File: config.mk
export PLATFORM = ihp-sg13g2
export DESIGN_NAME = mbist_mem_responder
export DESIGN_NICKNAME = d
export VERILOG_FILES = /design/src/rtl/mbist_mem_responder.sv
export SDC_FILE = /design/constraint.sdc
export NUM_CORES = 1
export LEC_CHECK = 0
export ABC_AREA = 1
export BUFFER_PORTS_ARGS = -buffer_cell sg13g2_buf_2
export CAP_MARGIN = 25
export CORE_ASPECT_RATIO = 1.4
export CORE_UTILIZATION = 30
export CTS_CLUSTER_DIAMETER = 100
export DETAILED_ROUTE_END_ITERATION = 12
export HOLD_SLACK_MARGIN = 0.03
export PLACE_DENSITY = 0.47
export SLEW_MARGIN = 5
export SYNTH_ARGS = -nofsm -noshare
export SYNTH_HDL_FRONTEND = slang
export SYNTH_SLANG_ARGS = --single-unit
export TNS_END_PERCENT = 30
File: constraint.sdc
create_clock -name clk -period 1.06 [get_ports clk]
set_input_delay 0.106 -clock clk [delete_from_list [all_inputs] [get_ports clk]]
set_output_delay 0.106 -clock clk [all_outputs]
set_load 0.05 [all_outputs]
File: src/rtl/mbist_mem_responder.sv
// Memory-side responder for the March-Y MBIST controller: register-file array,
// two-edge read pipeline, one programmable fault site, and debug counters.
module mbist_mem_responder #(
  parameter int CAWIDTH = 4,
  parameter int DWIDTH  = 8
) (
  input  logic                      clk,
  input  logic                      rst,
  input  logic [CAWIDTH-1:0]        CA,
  input  logic                      we,
  input  logic                      re,
  input  logic [DWIDTH-1:0]         datain,
  output logic [DWIDTH-1:0]         dataout,
  output logic                      rvalid,
  input  logic                      fault_en,
  input  logic [1:0]                fault_type,
  input  logic [CAWIDTH-1:0]        fault_addr,
  input  logic [$clog2(DWIDTH)-1:0] fault_bit,
  output logic [7:0]                wr_count,
  output logic [7:0]                rd_count,
  output logic                      cmd_err
);

  localparam int         DEPTH  = 1 << CAWIDTH;
  localparam logic [1:0] FT_SA0 = 2'b01;
  localparam logic [1:0] FT_SA1 = 2'b10;
  localparam logic [1:0] FT_UTF = 2'b11;

  logic [DWIDTH-1:0]  r_mem [DEPTH];
  logic [CAWIDTH-1:0] r_raddr_p1;
  logic               r_vld_p1;
  logic [DWIDTH-1:0]  r_dout_p2;
  logic               r_vld_p2;
  logic [7:0]         r_wr_cnt;
  logic [7:0]         r_rd_cnt;
  logic               r_cmd_err;

  logic               w_rd_accept;
  logic [DWIDTH-1:0]  w_mask;
  logic [DWIDTH-1:0]  w_wdata;
  logic [DWIDTH-1:0]  w_rdata;

  function automatic logic [7:0] sat_inc(input logic [7:0] c);
    return (c == 8'hFF) ? c : c + 8'd1;
  endfunction

  // Stuck-at faults only mask the returned word; the array keeps the real data.
  function automatic logic [DWIDTH-1:0] rfault(input logic [DWIDTH-1:0] word,
                                               input logic              hit,
                                               input logic [1:0]        ftype,
                                               input logic [DWIDTH-1:0] mask);
    logic [DWIDTH-1:0] res;
    res = word;
    if (hit && ftype == FT_SA0) res = word & ~mask;
    if (hit && ftype == FT_SA1) res = word | mask;
    return res;
  endfunction

  // Up-transition fault: a stored 0 cannot be written to 1; 1->0 is unaffected.
  function automatic logic [DWIDTH-1:0] wfault(input logic [DWIDTH-1:0] din,
                                               input logic [DWIDTH-1:0] stored,
                                               input logic              hit,
                                               input logic [DWIDTH-1:0] mask);
    return hit ? (din & (stored | ~mask)) : din;
  endfunction

  always_comb begin
    w_mask = '0;
    if (int'(fault_bit) < DWIDTH) w_mask = DWIDTH'(1) << fault_bit;
  end

  assign w_rd_accept = re & ~we;
  assign w_wdata = wfault(datain, r_mem[CA],
                          fault_en && fault_type == FT_UTF && CA == fault_addr, w_mask);
  assign w_rdata = rfault(r_mem[r_raddr_p1], fault_en && r_raddr_p1 == fault_addr,
                          fault_type, w_mask);

  always_ff @(posedge clk or negedge rst) begin
    if (!rst) begin
      for (int i = 0; i < DEPTH; i++) r_mem[i] <= '0;
    end else if (we) begin
      r_mem[CA] <= w_wdata;
    end
  end

  // p1: sampling edge captures the read address
  always_ff @(posedge clk or negedge rst) begin
    if (!rst) begin
      r_raddr_p1 <= '0;
      r_vld_p1   <= 1'b0;
      r_dout_p2  <= '0;
      r_vld_p2   <= 1'b0;
      r_wr_cnt   <= '0;
      r_rd_cnt   <= '0;
      r_cmd_err  <= 1'b0;
    end else begin
      if (w_rd_accept) r_raddr_p1 <= CA;
      r_vld_p1 <= w_rd_accept;
      // p2: array word (pre-write value on a same-edge write) reaches dataout
      if (r_vld_p1) r_dout_p2 <= w_rdata;
      r_vld_p2 <= r_vld_p1;
      if (we)          r_wr_cnt  <= sat_inc(r_wr_cnt);
      if (w_rd_accept) r_rd_cnt  <= sat_inc(r_rd_cnt);
      if (we && re)    r_cmd_err <= 1'b1;
    end
  end

  assign dataout  = r_dout_p2;
  assign rvalid   = r_vld_p2;
  assign wr_count = r_wr_cnt;
  assign rd_count = r_rd_cnt;
  assign cmd_err  = r_cmd_err;

endmodule

==> out/results.ini, run 1 <==
[run_status]
status = finished with violations
violations = max-fanout violations, negative setup slack

[timing]
worstMarginPinSlew_ns = 0.2397
finalSetupViolations = 9
maxSlewHeadroom = 0.9044
slew_violations = 0
rsz0062_at_grt = yes
hold_viol_final = 0
hold_slack_ns = 0.1083
finalCriticalPeriod_ns = 1.183
fin_skew_ns = 0.01893
setup_slack_ns = -0.1228
fin_crit_sh = 1.116
clock.fmax_ghz = 0.8455
drv_fanout = 1

[synth]
synthDistinctLibCells = 28
synth_top_flop_cell = dfrbpq_1
yosys_warnings = 1
synth_area_per_cell_um2 = 13.05
synthCells = 1458
synth_most_common_cell = nand2_1
ys_ff_latch = 159
synth_area_leaders = dfrbpq_1 41%, nand2_1 18%, nand3_1 13%
ys_seq_area_frac = 0.4095
yosysTopAreaCell = dfrbpq_1
synth_common_cells = 473 x nand2_1, 271 x nand3_1, 159 x dfrbpq_1, 140 x nor2_1, 79 x inv_1
syn_area_um2 = 19020
yosysTopAreaCellShare = 0.4095
synth_nets = 1484

[critical_path]
cp_common_cell = buf_16
critPathCaptureType = flip-flop
crit_chain = buf_16 > buf_16 > xor2_1 > nor2_2 > buf_4 > nand4_1 > nand3_1 > a21oi_1
crit_slowest_cell = dfrbpq_2
cp.arrival_ns = 1.35
max_stage_delay_ns = 0.21
criticalPathCategory = flip-flop to flip-flop
worst-path-buf-inv = 3
crit_fanout = 8
crit_required_ns = 1.23
cp_top_family = simple AND/OR/NAND/NOR gates
start_kind = flip-flop

[cts]
cts_buffers = 49
clk_latency_ns = 0.31
ctsHtreeMaxLevel = 5
cts_root_buf = buf_16
clock-sinks = 159
cts_tree = done
cts.clk_slew.worst_paths_ns = 0.02
cts_max_path_buffers = 3

[global_routing]
grt_usage = 0.09340
globalRouteOverflowTotal = 0
grt_max_degree = 17
grt_pass1_wl_mm = 84.12
antenna_found_initial = 0
grt_pass1_vias = 10510

[detailed_routing]
metal4_wirelength_mm = 3.613
metal3_length_mm = 22.23
metal2Wirelength_mm = 32.45
num_vias = 10910
drt_wl_total_mm = 58.33
vias_per_cell = 5.953
first_pass_iters = 5
drc = 0
wl_per_cell_um = 31.84
first_iter_violations = 735
antenna_left = 0

[floorplan]
n_tap_cell = 0
num_rows = 78
die-area_um2 = 82500
design.core.area_um2 = 62550
die_w_um = 247.8
ios = 52
die_h_um = 332.9
initial_core_util = 0.3041

[cells_and_area]
final_core_util = 0.4047
area_delta_synth_final_pct = 33.08
finalNetCount = 1856
regArea_um2 = 7833
fin_area_um2 = 25310
drive_above_1_share = 0.2642
fillers = 4065
multi_input_area_um2 = 9462
num_antenna_cells = 0

[placed_design]
detailed_place_hpwl_mm = 46.39
place.gp.congestion = 0.4869
port_buffers = 51
dpl_cell_area_um2 = 22160

[power]
leakage_uw = 2.492
p_total_uw = 24740
powerDensity_nw_per_um2 = 977.2
peakVddDrop_mv = 23.27

[hold_path]
min_path_type = input pin to flip-flop

[run]
cap_violations = 0

## final timing paths
path                                     from       endpoint  slack [ns]  cells past startpoint
worst max-delay path            r_raddr_p1[2]     dataout[5]       -0.12                      8
worst min-delay path                    CA[2]  r_raddr_p1[2]        0.11                      4
worst max register to register  r_raddr_p1[2]     dataout[5]       -0.12                      8
worst min register to register       r_vld_p1         rvalid        0.25                      0
max in group asynchronous                 rst     r_mem[120]        0.26                      5
min in group asynchronous                 rst        cmd_err        0.42                      2
## sequential cells by signal, indices dropped and copies added (netlist names)
name,count
cmd_err,1
dataout,8
r_mem,128
r_raddr_p1,4
r_vld_p1,1
rd_count,8
rvalid,1
wr_count,8
## layout make-up
cell class	instances	share of cell area
Clock buffer	52	0.08867
Clock inverter	1	0.0002150
Inverter	94	0.02322
Multi-Input combinational cell	1101	0.3738
Sequential cell	159	0.3094
Timing Repair Buffer	425	0.2046
## placed cells by master, fill, tap and decap left out, drive strengths merged
cell type    netlist  routed
o21ai             13      13
nor2b             10      10
buf              104     467
a22oi              1       1
dlygate4sd3        0      10
nand2b            54      54
nand4              8       8
nand2            517     517
xnor2              9       9
nor2             165     165
dfrbpq           159     159
nor3               9       9
a21o               2       2
a21oi             25      25
nand3b            11      11
xor2               6       6
nand3            271     271
inv               94      95
## cell families after synthesis
family	after synthesis	synth area share
simple gates	1045	0.4498
buf+inv	198	0.1089
flops	159	0.4095
compound gates	41	0.02032
xor+xnor	15	0.01145
## worst reg2reg max path, stage delays in order (launching register included)
cell and delay [ns]:
dfrbpq_2 0.21, buf_16 0.10, buf_16 0.08, xor2_1 0.11
nor2_2 0.10, buf_4 0.14, nand4_1 0.14, nand3_1 0.11
a21oi_1 0.07
## routing by layer
| layer | vias to the layer above | part of all wire | global-route usage |
|---|---|---|---|
| Metal1 | 5501 | - | - |
| Metal2 | 5040 | 0.56 | 0.2536 |
| Metal4 | 5 | 0.062 | 0.006720 |
| Metal3 | 359 | 0.38 | 0.1269 |
| Metal5 | - | 0.00062 | 0 |
## through the flow
stage	cells	setup slack [ns]	TNS (ns)
after floorplan	1458	-0.03174	-0.2162
after global placement	1757	-0.4139	-44.15
after detailed placement	1758	-0.4667	-50.59
after CTS	1820	-0.1295	-0.8833
after global routing	1832	-0.2550	-4.827
final	1832	-0.1228	-0.7202
## timing repair
| action | in CTS | in global routing |
|---|---|---|
| hold endpoints to repair | 17 | 1 |
| setup endpoints to repair | 110 | 146 |
| resized for setup | 62 | 82 |
| hold buffers | 9 | 1 |
| setup buffers | 2 | 11 |
| pin swaps | 26 | 42 |
## power breakdown
group	internal (uW)	switching (uW)
clock	6730	2620
combinational	2080	2790
sequential	9880	629
(Power assumes the default switching activity.)
==> run 2: changes to the inputs <==
==> constraint.sdc (replaced) <==
create_clock -name clk -period 1.06 [get_ports clk]
set_input_delay 0.053 -clock clk [delete_from_list [all_inputs] [get_ports clk]]
set_output_delay 0.053 -clock clk [all_outputs]
set_load 0.05 [all_outputs]
==> run 2 against run 1 <==
The run still ends with max-fanout violations, negative setup slack unresolved. Clock-buffer cell count is the same. Critical endpoint is now dataout[1]. Sequential cell count unchanged. Non-clock buffer count grew 30. Final cell count is 1.6% higher. Clock power decreased by 1%. Global-route usage rose by 0.21 points.
==> out/results.ini, run 2 (synthesized netlist as in run 1, its figures left out) <==
[power]
powerDensity_nw_per_um2 = 965.3
p_seq_frac = 0.429
peakVddDrop_mv = 28.91
leakage_uw = 2.473
p_clk_frac = 0.375
switching_share = 0.2411
power_switching_uw = 5938
comb_power_share = 0.196
p_int_uw = 18690

[global_routing]
globalRouteOverflowTotal = 0
grt_pass1_vias = 10740
grt_pass1_wl_mm = 85.49
antenna_found_initial = 0
grt_usage = 0.09549
grt_max_degree = 17

[cells_and_area]
layoutNonFillerInstCount = 1862
num_antenna_cells = 0
drive_above_1_share = 0.2621
area_delta_synth_final_pct = 34.13
largest_register_ffs = 128
layout_common_cells = 438 x nand2_1, 271 x nand3_1, 219 x buf_1
fillers = 4046
layout_commonest_cell = nand2_1
finalNetCount = 1886
final_core_util = 0.4078
largest-register = r_mem

[critical_path]
start_kind = flip-flop
critPathCaptureType = flip-flop
crit_fanout = 7
crit_required_ns = 1.24
crit_chain = buf_16 > buf_8 > buf_1 > nand2_1 > nand3_1 > nand3_1 > nand3_1 > nand3_1 > a21oi_1
max_stage_delay_ns = 0.23
cp_common_cell = nand3_1
criticalPathCategory = flip-flop to flip-flop
crit_slowest_cell = dfrbpq_2
cp.arrival_ns = 1.35

[timing]
drv_fanout = 1
slew_violations = 0
rsz0062_at_grt = yes
finalCriticalPeriod_ns = 1.173
clock.fmax_ghz = 0.8528
setup_slack_ns = -0.1126
worstMarginPinSlew_ns = 0.2930
hold_viol_final = 0
fin_crit_sh = 1.106
finalSetupViolations = 8
maxSlewHeadroom = 0.8831
fin_skew_ns = 0.007456

[cts]
cts_buffers = 49
cts_max_path_buffers = 3
cts_root_buf = buf_16
clk_latency_ns = 0.30
ctsHtreeMaxLevel = 5
clock-sinks = 159
cts.clk_slew.worst_paths_ns = 0.02
cts_tree = done

[floorplan]
design.core.area_um2 = 62550
initial_core_util = 0.3041
die_h_um = 332.9
ios = 52
n_tap_cell = 0
num_rows = 78
die-area_um2 = 82500
die_w_um = 247.8

[placed_design]
place_ws_ns = -0.3755
port_buffers = 51
detailed_place_hpwl_mm = 47.37
place.gp.congestion = 0.5034
dp_cells = 1781

[detailed_routing]
vias_per_cell = 6.017
first_iter_violations = 794
drc = 0
drt_wl_total_mm = 59.52
first_pass_iters = 5
metal3_length_mm = 23.34
num_vias = 11200
metal2Wirelength_mm = 32.59
metal4_wirelength_mm = 3.563
antenna_left = 0
wl_per_cell_um = 31.97
top_layer = Metal5

[run]
cap_violations = 0

[run_status]
status = finished with violations
violations = max-fanout violations, negative setup slack

[hold_path]
min_path_type = input pin to flip-flop

## run 2: path summary, 6_finish.rpt
check | cells after the start | startpoint | to | slack, ns
max in group asynchronous | 3 | rst | wr_count[4] | 0.59
min in group asynchronous | 2 | rst | rd_count[3] | 0.12
max reg2reg | 9 | r_raddr_p1[2] | dataout[1] | -0.11
min reg2reg | 0 | r_vld_p1 | rvalid | 0.25
min | 4 | CA[2] | r_raddr_p1[2] | 0.10
max | 9 | r_raddr_p1[2] | dataout[1] | -0.11
## run 2: critical path: cells and delay by family (launching register included)
| family | cells | cell delay (ns) |
|---|---|---|
| AO/OA/AOI/OAI | 1 | 0.07 |
| buffers and inverters | 3 | 0.28 |
| flip-flops | 1 | 0.23 |
| AND/OR/NAND/NOR | 5 | 0.47 |
## run 2: routing by layer
metal,up-vias,global-route usage
Metal5,-,0
Metal4,2,0.002292
Metal3,436,0.1360
Metal2,5228,0.2558
Metal1,5538,-
## run 2: timing repair
item                                    4_1_cts  5_1_grt
cloned                                        0        0
hold buffers                                 10        0
gates resized for setup                      72       96
endpoints found under the setup margin       80      142
setup buffers                                 5       15
hold endpoints to repair                     20        0
pin swaps                                    28       63
## run 2: final cells by class
class | instances | area [um^2] | area share
Sequential cell | 159 | 7855 | 0.3079
Clock buffer | 52 | 2244 | 0.08797
Clock inverter | 1 | 5.443 | 0.0002134
Timing Repair Buffer | 455 | 5345 | 0.2095
Multi-Input combinational cell | 1101 | 9475 | 0.3714
Inverter | 94 | 587.9 | 0.02304
## run 2: power groups by stage
stage	clock, uW	sequential, uW	combinational, uW
after floorplan	0	10900	2120
after global placement	0	10600	4470
after detailed placement	0	10600	4480
after CTS	9310	10500	4710
after global routing	9580	10700	5260
final	9250	10600	4820
## run 2: stage by stage
stage / total power [uW] / TNS, ns / hold WS (ns) / instance area, um^2
final: 24630 / -0.6583 / 0.1038 / 25510
after global routing: 25520 / -4.402 / 0.05393 / 25510
after detailed placement: 15040 / -42.88 / 0.2498 / 22140
after floorplan: 13000 / -0.1646 / 0.1500 / 19040
after global placement: 15020 / -40.84 / 0.2435 / 22140
after CTS: 24540 / -0.9202 / 0.04281 / 24990
==> run 3: changes to the inputs <==
--- a/config.mk
+++ b/config.mk
@@ -8,12 +8,14 @@
 export ABC_AREA = 1
 export BUFFER_PORTS_ARGS = -buffer_cell sg13g2_buf_2
 export CAP_MARGIN = 25
+export CELL_PAD_IN_SITES_DETAIL_PLACEMENT = 1
+export CELL_PAD_IN_SITES_GLOBAL_PLACEMENT = 1
 export CORE_ASPECT_RATIO = 1.4
 export CORE_UTILIZATION = 30
 export CTS_CLUSTER_DIAMETER = 100
 export DETAILED_ROUTE_END_ITERATION = 12
 export HOLD_SLACK_MARGIN = 0.03
-export PLACE_DENSITY = 0.47
+export PLACE_DENSITY = 0.57
 export SLEW_MARGIN = 5
 export SYNTH_ARGS = -nofsm -noshare
 export SYNTH_HDL_FRONTEND = slang
==> run 3 against run 2 <==
The flow still finishes with violations (max-fanout violations, negative setup slack). Global-route usage increased by 0.30 points. Worst setup slack got worse by 0.12 ns. Clock power barely moved. Design area shrank 2.9%. Sequential share of layout area rose by 0.92 points. Utilization decreased by 1.2 points. Non-clock buffer count fell by 44. Sequential power about the same. Combinational power is 3% lower. Total power shrank 0.48%. Largest power group unchanged.
==> out/results.ini, run 3 (synthesized netlist as in run 1, its figures left out) <==
[run_status]
status = finished with violations
violations = max-fanout violations, negative setup slack

[critical_path]
crit_required_ns = 1.25
start_kind = flip-flop
crit_path_start = r_raddr_p1[2]
rrSetupSlack_ns = -0.23
cp.arrival_ns = 1.48
criticalPathCategory = flip-flop to flip-flop
regToRegStartpoint = r_raddr_p1[2]
timing.rr.end = dataout[3]
reg2regPathDepth = 8
critPathCaptureType = flip-flop
endpoint = dataout[3]
crit_fanout = 4

[cells_and_area]
fillers = 4570
layout_common_cells = 445 x nand2_1, 271 x nand3_1, 182 x buf_1
area_delta_synth_final_pct = 30.20
regArea_um2 = 7853
fin_area_um2 = 24760
num_antenna_cells = 0
largest-register = r_mem
finalNetCount = 1842
drive_above_1_share = 0.2596
largest_register_ffs = 128
layout_commonest_cell = nand2_1
layoutNonFillerInstCount = 1818
multi_input_area_um2 = 9431

[floorplan]
design.core.area_um2 = 62550
initial_core_util = 0.3041
die_h_um = 332.9
num_rows = 78
ios = 52
die_w_um = 247.8
n_tap_cell = 0
die-area_um2 = 82500

[detailed_routing]
drt_wl_total_mm = 61.78
metal2Wirelength_mm = 34.35
wl_per_cell_um = 33.98
first_iter_violations = 648
drc = 0
antenna_left = 0
vias_per_cell = 6.019
num_vias = 10940
metal4_wirelength_mm = 2.821
top_layer = Metal4
metal3_length_mm = 24.61
first_pass_iters = 5

[cts]
clk_latency_ns = 0.31
cts_max_path_buffers = 3
clock-sinks = 159
cts_root_buf = buf_16
cts_tree = done
cts.clk_slew.worst_paths_ns = 0.02
ctsHtreeMaxLevel = 5
cts_buffers = 49

[global_routing]
grt_pass1_wl_mm = 88.34
antenna_found_initial = 0
grt_usage = 0.09845
grt_max_degree = 17
grt_pass1_vias = 11080
globalRouteOverflowTotal = 0

[placed_design]
detailed_place_hpwl_mm = 49.10
dp_cells = 1723
dpl_cell_area_um2 = 21630
port_buffers = 51
place.gp.congestion = 0.4732

[hold_path]
worstHoldStart = datain[6]
min_path_type = input pin to flip-flop

[power]
p_total_uw = 24510
leakage_uw = 2.367
powerDensity_nw_per_um2 = 989.7
peakVddDrop_mv = 19.08

[timing]
hold_viol_final = 0
finalSetupViolations = 11
drv_fanout = 1
rsz0062_at_grt = yes
clock.fmax_ghz = 0.7755
worstMarginPinSlew_ns = 0.3056
setup_slack_ns = -0.2295
maxSlewHeadroom = 0.8781
slew_violations = 0
fin_skew_ns = 0.02545
fin_crit_sh = 1.216
finalCriticalPeriod_ns = 1.289

[run]
cap_violations = 0

[run 3: cell count changes in the layout (fill, tap and decap cells not counted), moves of 2 or more]
cell and delta:
dlygate4sd3_1 -2, buf_8 -9, nand2_1 +7, buf_1 -37
a21oi_2 -4, a21oi_1 +4, buf_16 -7, buf_4 +6
buf_2 +5, nand2_2 -7
[run 3: worst max-delay path, cell delays in order, from the launching register on]
cell and delay [ns]:
dfrbpq_2 0.20, buf_8 0.10, buf_2 0.08, xor2_1 0.11, nor2_2 0.12, nand4_1 0.28
buf_2 0.15, nand3_1 0.06, a21oi_1 0.06
[run 3: per-layer routing]
layer / up-vias / global-route usage
Metal1: 5454 / -
Metal2: 5216 / 0.2610
Metal3: 273 / 0.1406
Metal4: 0 / 0.004636
Metal5: - / 0
[run 3: worst min path at each step]
| stage | end | slack [ns] | cells past startpoint |
|---|---|---|---|
| final | r_mem[46] | 0.12 | 4 |
| after global routing | r_mem[99] | 0.03 | 4 |
| after CTS | r_mem[99] | 0.04 | 4 |
| after detailed placement | rvalid | 0.21 | 0 |
| after global placement | rvalid | 0.21 | 0 |
| after floorplan | cmd_err | 0.15 | 0 |
[run 3: repair_timing]
action / in CTS / in global routing
setup buffers: 3 / 32
resized for setup: 43 / 94
endpoints found under the hold margin: 15 / 1
hold buffers: 7 / 1
cloned: 0 / 0
pin swaps: 14 / 54
setup endpoints to repair: 76 / 134
[run 3: final cells by class]
class                           instances  area share
Inverter                               94     0.02359
Sequential cell                       159      0.3171
Timing Repair Buffer                  411      0.1876
Clock inverter                          1   0.0002198
Multi-Input combinational cell       1101      0.3808
Clock buffer                           52     0.09063
[run 3: power by group]
group / switching, uW / internal (uW) / total [uW]
Sequential: 670 / 9900 / 10600
Combinational: 2720 / 1950 / 4670
Clock: 2540 / 6720 / 9270
[run 3: per-stage QoR]
step           setup slack (ns)  hold slack [ns]  setup TNS (ns)  utilization
6_report                -0.2295           0.1231          -1.257       0.3959
5_1_grt                 -0.3703          0.03079          -5.105       0.3959
4_1_cts                 -0.2139          0.04069          -1.517       0.3866
3_5_place_dp            -0.4641           0.2113          -44.27       0.3458
3_3_place_gp            -0.4826           0.2120          -43.21       0.3458
2_1_floorplan          -0.03174           0.1500         -0.1646            -
